--- config.mk ---
export PLATFORM = asap7
export DESIGN_NAME = iir_biquad_cascade
export DESIGN_NICKNAME = d
export VERILOG_FILES = /design/src/rtl/iir_biquad_cascade.sv
export SDC_FILE = /design/constraint.sdc
export NUM_CORES = 2
export LEC_CHECK = 0
export BUFFER_PORTS_ARGS = -buffer_cell BUFx2_ASAP7_75t_R
export CELL_PAD_IN_SITES_DETAIL_PLACEMENT = 0
export CELL_PAD_IN_SITES_GLOBAL_PLACEMENT = 1
export CORE_AREA = 3 3 38.3 38.5
export CORNER = TC
export DETAILED_ROUTE_END_ITERATION = 8
export DIE_AREA = 0 0 41.3 41.5
export PLACE_DENSITY_LB_ADDON = 0.3
export SLEW_MARGIN = 20
export SYNTH_ARGS = -nofsm -noshare
export SYNTH_HDL_FRONTEND = slang
export SYNTH_SLANG_ARGS = --single-unit
--- constraint.sdc ---
# times in ps, capacitances in fF
create_clock -name clk -period 1920 [get_ports clk]
set_input_delay 192 -clock clk [delete_from_list [all_inputs] [get_ports clk]]
set_output_delay 192 -clock clk [all_outputs]
set_load 2 [all_outputs]
--- src/rtl/iir_biquad_cascade.sv ---
// rtl/iir_biquad_cascade.sv - stereo cascade of direct-form-I biquads on one shared MAC
//
// Purpose: filters each I2S word (one per l_r_clk edge) through NUM_SECTIONS
// biquads. The left and right channels keep separate history. Coefficients are
// written to a shadow bank and copied to the active bank at the start of every
// sample, so a retune never disturbs a computation that is already running.
//
// Ports:
//   clk, reset        system clock; synchronous active-low reset
//   l_r_clk           asynchronous word select; each edge delivers one sample
//   sample_in         signed x[n] for the channel just selected
//   coef_wr_en        coefficient write strobe into the shadow bank
//   coef_wr_addr      5*s+k, where k = 0 b0, 1 b1, 2 b2, 3 a1, 4 a2
//   coef_wr_data      signed coefficient, COEF_FRAC fractional bits
//   sample_out        filtered y[n]
//   out_ch            channel of sample_out (0 left, 1 right)
//   out_valid         one-cycle pulse when sample_out/out_ch update
//   busy              high whenever the FSM is not idle
//   overrun           sticky; a pending sample was overwritten
//
// Build option: define IIR_SAT_EN to clamp every section output to the DATA_W
// range. Without it, each section output wraps to its low DATA_W bits.

module iir_biquad_cascade #(
  parameter int DATA_W       = 16,
  parameter int COEF_W       = 16,
  parameter int COEF_FRAC    = 14,
  parameter int NUM_SECTIONS = 2,
  parameter int ACC_W        = 40
) (
  input  logic                              clk,
  input  logic                              reset,
  input  logic                              l_r_clk,
  input  logic [DATA_W-1:0]                 sample_in,
  input  logic                              coef_wr_en,
  input  logic [$clog2(5*NUM_SECTIONS)-1:0] coef_wr_addr,
  input  logic [COEF_W-1:0]                 coef_wr_data,
  output logic [DATA_W-1:0]                 sample_out,
  output logic                              out_ch,
  output logic                              out_valid,
  output logic                              busy,
  output logic                              overrun
);

  localparam int NC = 5 * NUM_SECTIONS;
  localparam int AW = $clog2(NC);
  localparam int SW = (NUM_SECTIONS > 1) ? $clog2(NUM_SECTIONS) : 1;
  localparam int PW = DATA_W + COEF_W;
  localparam logic [AW-1:0]     NC_A   = AW'(NC);
  localparam logic [SW-1:0]     S_LAST = SW'(NUM_SECTIONS - 1);
  localparam logic [COEF_W-1:0] UNITY  = COEF_W'(1) << COEF_FRAC;

  typedef enum logic [2:0] {
    IDLE  = 3'd0,
    LOAD  = 3'd1,
    MAC   = 3'd2,
    STORE = 3'd3,
    DONE  = 3'd4
  } state_t;

  state_t state, state_nx;

  // Word-select synchroniser and edge detect
  logic sync_d1, sync_d2;
  logic lr_edge, edge_ch;

  always_ff @(posedge clk) begin
    if (!reset) begin
      sync_d1 <= 1'b0;
      sync_d2 <= 1'b0;
    end else begin
      sync_d1 <= l_r_clk;
      sync_d2 <= sync_d1;
    end
  end

  assign lr_edge = sync_d1 ^ sync_d2;
  assign edge_ch = sync_d1;

  // Coefficient banks
  logic [COEF_W-1:0] shadow    [NC];
  logic [COEF_W-1:0] shadow_nx [NC];
  logic [COEF_W-1:0] active    [NC];

  // The active copy takes shadow_nx, so a write in the LOAD cycle is included.
  always_comb begin
    shadow_nx = shadow;
    if (coef_wr_en && (coef_wr_addr < NC_A)) begin
      shadow_nx[coef_wr_addr] = coef_wr_data;
    end
  end

  always_ff @(posedge clk) begin
    if (!reset) begin
      for (int i = 0; i < NC; i++) begin
        shadow[i] <= ((i % 5) == 0) ? UNITY : '0;
      end
    end else begin
      shadow <= shadow_nx;
    end
  end

  always_ff @(posedge clk) begin
    if (!reset) begin
      for (int i = 0; i < NC; i++) begin
        active[i] <= ((i % 5) == 0) ? UNITY : '0;
      end
    end else if (state == LOAD) begin
      active <= shadow_nx;
    end
  end

  // Working registers and per-channel, per-section history
  logic signed [DATA_W-1:0] cur_x;
  logic                     cur_ch;
  logic signed [ACC_W-1:0]  acc;
  logic [SW-1:0]            s;
  logic [2:0]               k;
  logic                     pend_valid;
  logic [DATA_W-1:0]        pend_x;
  logic                     pend_ch;

  logic signed [DATA_W-1:0] hx1 [2][NUM_SECTIONS];
  logic signed [DATA_W-1:0] hx2 [2][NUM_SECTIONS];
  logic signed [DATA_W-1:0] hy1 [2][NUM_SECTIONS];
  logic signed [DATA_W-1:0] hy2 [2][NUM_SECTIONS];

  // FSM
  always_ff @(posedge clk) begin
    if (!reset) begin
      state <= IDLE;
    end else begin
      state <= state_nx;
    end
  end

  always_comb begin
    state_nx = state;
    case (state)
      IDLE:    if (lr_edge) state_nx = LOAD;
      LOAD:    state_nx = MAC;
      MAC:     if (k == 3'd4) state_nx = STORE;
      STORE:   state_nx = (s == S_LAST) ? DONE : MAC;
      DONE:    state_nx = (pend_valid || lr_edge) ? LOAD : IDLE;
      default: state_nx = IDLE;
    endcase
  end

  assign busy = (state != IDLE);

  // MAC operand selection
  logic [SW-1:0]            s_prev;
  logic signed [DATA_W-1:0] x_in;
  logic signed [DATA_W-1:0] data_cur;
  logic [AW-1:0]            coef_idx;
  logic signed [COEF_W-1:0] coef_cur;
  logic signed [PW-1:0]     prod;
  logic signed [ACC_W-1:0]  prod_ext;
  logic signed [ACC_W-1:0]  acc_nx;
  logic [DATA_W-1:0]        y_new;

  always_comb begin
    s_prev = s - SW'(1);
    // Section 0 filters the captured word; later sections filter the output
    // just stored by the section before them.
    x_in = (s == '0) ? cur_x : hy1[cur_ch][s_prev];
    case (k)
      3'd0:    data_cur = x_in;
      3'd1:    data_cur = hx1[cur_ch][s];
      3'd2:    data_cur = hx2[cur_ch][s];
      3'd3:    data_cur = hy1[cur_ch][s];
      3'd4:    data_cur = hy2[cur_ch][s];
      default: data_cur = '0;
    endcase
    coef_idx = AW'(5 * int'(s) + int'(k));
    coef_cur = (coef_idx < NC_A) ? $signed(active[coef_idx]) : '0;
    prod     = coef_cur * data_cur;
    prod_ext = {{(ACC_W - PW){prod[PW-1]}}, prod};
    // Feedback terms a1, a2 are subtracted.
    acc_nx   = (k >= 3'd3) ? (acc - prod_ext) : (acc + prod_ext);
  end

  // Round half up: adding 2^(COEF_FRAC-1) before the shift equals adding bit
  // COEF_FRAC-1 of acc after it.
`ifdef IIR_SAT_EN
  localparam logic signed [ACC_W-1:0] SAT_MAX = ACC_W'((64'sd1 <<< (DATA_W - 1)) - 64'sd1);
  localparam logic signed [ACC_W-1:0] SAT_MIN = ~SAT_MAX;
  logic signed [ACC_W-1:0] acc_shr;
  logic signed [ACC_W-1:0] scaled;

  always_comb begin
    acc_shr = acc >>> COEF_FRAC;
    scaled  = acc_shr + $signed({{(ACC_W - 1){1'b0}}, acc[COEF_FRAC-1]});
    if (scaled > SAT_MAX) begin
      y_new = {1'b0, {(DATA_W - 1){1'b1}}};
    end else if (scaled < SAT_MIN) begin
      y_new = {1'b1, {(DATA_W - 1){1'b0}}};
    end else begin
      y_new = scaled[DATA_W-1:0];
    end
  end
`else
  always_comb begin
    y_new = acc[COEF_FRAC +: DATA_W] + DATA_W'(acc[COEF_FRAC-1]);
  end
`endif

  // Datapath, pending slot and outputs
  always_ff @(posedge clk) begin
    if (!reset) begin
      cur_x      <= '0;
      cur_ch     <= 1'b0;
      acc        <= '0;
      s          <= '0;
      k          <= '0;
      pend_valid <= 1'b0;
      pend_x     <= '0;
      pend_ch    <= 1'b0;
      overrun    <= 1'b0;
      sample_out <= '0;
      out_ch     <= 1'b0;
      out_valid  <= 1'b0;
      for (int c = 0; c < 2; c++) begin
        for (int i = 0; i < NUM_SECTIONS; i++) begin
          hx1[c][i] <= '0;
          hx2[c][i] <= '0;
          hy1[c][i] <= '0;
          hy2[c][i] <= '0;
        end
      end
    end else begin
      out_valid <= 1'b0;

      // Sample intake
      case (state)
        IDLE: begin
          if (lr_edge) begin
            cur_x  <= $signed(sample_in);
            cur_ch <= edge_ch;
          end
        end
        DONE: begin
          if (pend_valid) begin
            cur_x  <= $signed(pend_x);
            cur_ch <= pend_ch;
            // A word arriving while the pending one is consumed replaces it.
            pend_valid <= lr_edge;
            if (lr_edge) begin
              pend_x  <= sample_in;
              pend_ch <= edge_ch;
            end
          end else if (lr_edge) begin
            cur_x  <= $signed(sample_in);
            cur_ch <= edge_ch;
          end
        end
        default: begin
          if (lr_edge) begin
            if (pend_valid) overrun <= 1'b1;
            pend_valid <= 1'b1;
            pend_x     <= sample_in;
            pend_ch    <= edge_ch;
          end
        end
      endcase

      // Filter arithmetic
      case (state)
        LOAD: begin
          acc <= '0;
          s   <= '0;
          k   <= '0;
        end
        MAC: begin
          acc <= acc_nx;
          k   <= k + 3'd1;
        end
        STORE: begin
          hx2[cur_ch][s] <= hx1[cur_ch][s];
          hx1[cur_ch][s] <= x_in;
          hy2[cur_ch][s] <= hy1[cur_ch][s];
          hy1[cur_ch][s] <= $signed(y_new);
          if (s != S_LAST) begin
            s   <= s + SW'(1);
            acc <= '0;
            k   <= '0;
          end else begin
            sample_out <= y_new;
            out_ch     <= cur_ch;
            out_valid  <= 1'b1;
          end
        end
        default: ;
      endcase
    end
  end

endmodule

==> impl_metrics.csv <==
group,metric,value,unit
global_route,grt_max_degree,140,
place,dpl.cell_count,5114,
setup_path,crit_required,2006,ps
finish,area.growth.synth_to_final,-0.222,%
synth,avgSynthCellArea,0.121,um^2
setup_path,cp_max_fo,50,
drt,routed_via_density,8.17,
finish,fillCellCount,6458,
floorplan,num_rows,130,
setup_path,criticalPathCategory,"flip-flop to flip-flop",
global_route,grt_pass1_vias,37337,
synth,netlist_area,631,um^2
clock_network,clk_pin_slew_worst_paths,17,ps
global_route,grt.overflow.total,0,
synth,syn_nets,5471,
drt,totalWireLength,14.0,mm
clock_network,clock_tree.root_cell,"BUFx8",
flow_run,maxCapViolCount,0,
sta,tightest_slew,278,ps
floorplan,die_area,1710,um^2
floorplan,dieWidth,41.3,um
power_and_ir_drop,power_density,3560,nW/um^2
finish,utilization,50.8,%
floorplan,die_y,41.5,um
outcome,status,"complete, no violations",
finish,final_cells,5186,
place,dpl.hpwl,9.19,mm
setup_path,path_common_cell,"OA31x2",
power_and_ir_drop,p_total,2.24,mW
power_and_ir_drop,power_leakage,596,nW
sta,timing.fmax,0.583,GHz
clock_network,cts.repair.resized,0,
clock_network,cts_tree,"done",
place,numPortBuffers,59,
synth,synthFlopType,"DFFHQNx1",
sta,rsz0062_at_grt,"no",
clock_network,cts_buffer_depth,3,
global_route,grt_pass1_wl,21.0,mm
synth,ys_async_sr_fraction,0,%
drt,wire_per_inst,2.69,um
setup_path,end_kind,"flip-flop",
drt,drt_pass1_iterations,4,
clock_network,cts_max_level,2,
finish,drive_gt1_share,29.1,%
finish,antenna_cells,0,
setup_path,crit_path_max_incr_delay,143,ps
finish,multi_input_area,365,um^2
place,gp_congestion,0.577,
sta,fin_crit,1715,ps
setup_path,worst-endpoint-arrival,1802,ps
synth,yosysSeqAreaShare,31.0,%
synth,synth_cell_types,49,
global_route,grt_use_total,9.45,%
sta,fin_tns_setup,0,ps
setup_path,slowest_stage,"FAx1",
floorplan,ios,60,
min_path,hold_path_class,"flip-flop to flip-flop",
finish,nets,5087,
clock_network,hold_buffers,0,
sta,hold_violations,0,
sta,min_period_over_period,89.3,%
finish,regArea,195,um^2
synth,yosys_warnings,1,
drt,drtIter0Drc,1203,
floorplan,core_area,1240,um^2
sta,skew,13.8,ps
floorplan,start_util,51.0,%
power_and_ir_drop,vdd_drop_max,0.00220,V
synth,synthCells,5216,
sta,drv_slew,0,
clock_network,cts_setup_buffers,0,
finish,fin_area,629,um^2
clock_network,cts_num_sinks,670,
drt,drtAntennaViolNets,0,
synth,ys_ff_latch,670,
clock_network,clk_latency,107,ps
drt,dr_total_vias,42348,
sta,slew_headroom,13.2,%
drt,drc,0,
sta,finalSetupViolations,0,
setup_path,critPathLaunchType,"flip-flop",
clock_network,numCtsBuffers,38,
place,placed_area,610,um^2
==> per-stage QoR <==
stage	worst slack (ps)	hold slack, ps
floorplan	401	49.5
global placement	235	51.6
detailed placement	212	52.2
CTS	216	52.2
global route	135	54.0
finish	205	52.0
==> synthesized netlist by cell type (2+ instances only) <==
master | n | share of area, %
INVx1 | 704 | 4.9
DFFHQNx1 | 670 | 31
BUFx2 | 523 | 6.0
NAND2x1 | 508 | 7.0
AO21x1 | 419 | 5.8
OA211x2 | 310 | 5.7
AND3x1 | 282 | 3.9
NOR2x1 | 252 | 3.5
OA21x2 | 241 | 3.9
AND2x2 | 218 | 3.0
FAx1 | 215 | 7.0
XNOR2x2 | 160 | 4.1
OR2x2 | 101 | 1.4
OR3x1 | 90 | 1.2
AO32x1 | 87 | 1.6
XOR2x2 | 76 | 1.9
MAJx2 | 66 | 1.4
AOI21x1 | 36 | 0.67
OAI21x1 | 31 | 0.57
AO221x1 | 30 | 0.69
AND4x1 | 29 | 0.47
OR4x1 | 22 | 0.36
OA33x2 | 14 | 0.32
AOI221x1 | 13 | 0.42
OA31x2 | 13 | 0.45
AO22x1 | 10 | 0.21
OAI22x1 | 10 | 0.23
OR5x1 | 10 | 0.18
OA22x2 | 9 | 0.21
AO211x2 | 8 | 0.30
NOR3x1 | 8 | 0.20
AND5x1 | 7 | 0.13
AO31x2 | 7 | 0.26
AOI211x1 | 7 | 0.19
NAND3x1 | 6 | 0.15
BUFx3 | 4 | 0.055
XNOR2x1 | 4 | 0.11
BUFx6f | 3 | 0.069
AND2x4 | 2 | 0.046
AND5x2 | 2 | 0.092
==> final cells by class <==
| cell class | count | share of cell area [%] |
|---|---|---|
| clock buffers | 57 | 2.39 |
| clock inverters | 11 | 0.389 |
| inverters | 705 | 4.91 |
| multi-input cells | 3310 | 58.1 |
| flip-flops and latches | 670 | 31.1 |
| well taps | 326 | 1.51 |
| repair buffers | 107 | 1.67 |
==> cell families after synthesis <==
| family | synth area share (%) |
|---|---|
| AOI/OAI and AO/OA | 21.7 |
| adders and majority gates | 8.33 |
| and+or+nand+nor | 21.8 |
| xor gates and xnor gates | 6.14 |
| DFF | 31.0 |
| buffers and inverters | 11.1 |
==> where the power goes <==
group / internal [mW] / switching, mW / leakage, nW / total, mW
Combinational: 0.650 / 0.760 / 422 / 1.41
Clock: 0.169 / 0.155 / 25.4 / 0.324
Sequential: 0.471 / 0.0335 / 148 / 0.504
==> path summary, 6_finish.rpt <==
check             start    endpoint  slack (ps)  depth (start not counted)
max                   s     acc[28]         205                         39
min          active[78]  active[78]          52                          1
max reg2reg           s     acc[28]         205                         39
min reg2reg  active[78]  active[78]          52                          1
==> registers in the layout, summed over array words and instances, names as in the netlist, 3 cells and up, named ones only <==
name	count
hy1	64
state	3
hy2	64
active	160
cur_x	16
pend_x	16
shadow	160
acc	30
k	3
hx2	64
hx1	64
sample_out	16
==> critical path: cells and delay by family (launching register included) <==
| family | cells | cell delay, ps |
|---|---|---|
| compound gates | 16 | 471 |
| xor+xnor | 3 | 113 |
| fa+ha+maj | 4 | 327 |
| buf+inv | 5 | 259 |
| flops | 1 | 120 |
| simple gates | 11 | 378 |
==> layer usage <==
layer	share of wire [%]	GRT usage, %	routed length (um)
M2	40	23.0	5610
M3	50	19.7	6940
M4	8.1	1.49	1130
M5	2.1	1.39	292
M6	0	0	0
M7	0	0	0
==> placed cells by master, fill, tap and decap left out, types with 22 or more instances in the layout <==
cell type	count
AND4x1	29
AO21x1	419
AOI21x1	36
BUFx3	38
NAND2x1	508
OA21x2	241
AO32x1	87
INVx1	702
BUFx16f	33
NOR2x1	252
AO221x1	30
XNOR2x2	160
BUFx2	61
AND2x2	218
OR3x1	90
OAI21x1	31
OA211x2	310
FAx1	215
XOR2x2	76
MAJx2	66
OR2x2	101
OR4x1	22
DFFHQNx1	668
AND3x1	282
No activity file was read; power rests on OpenSTA's default activity.
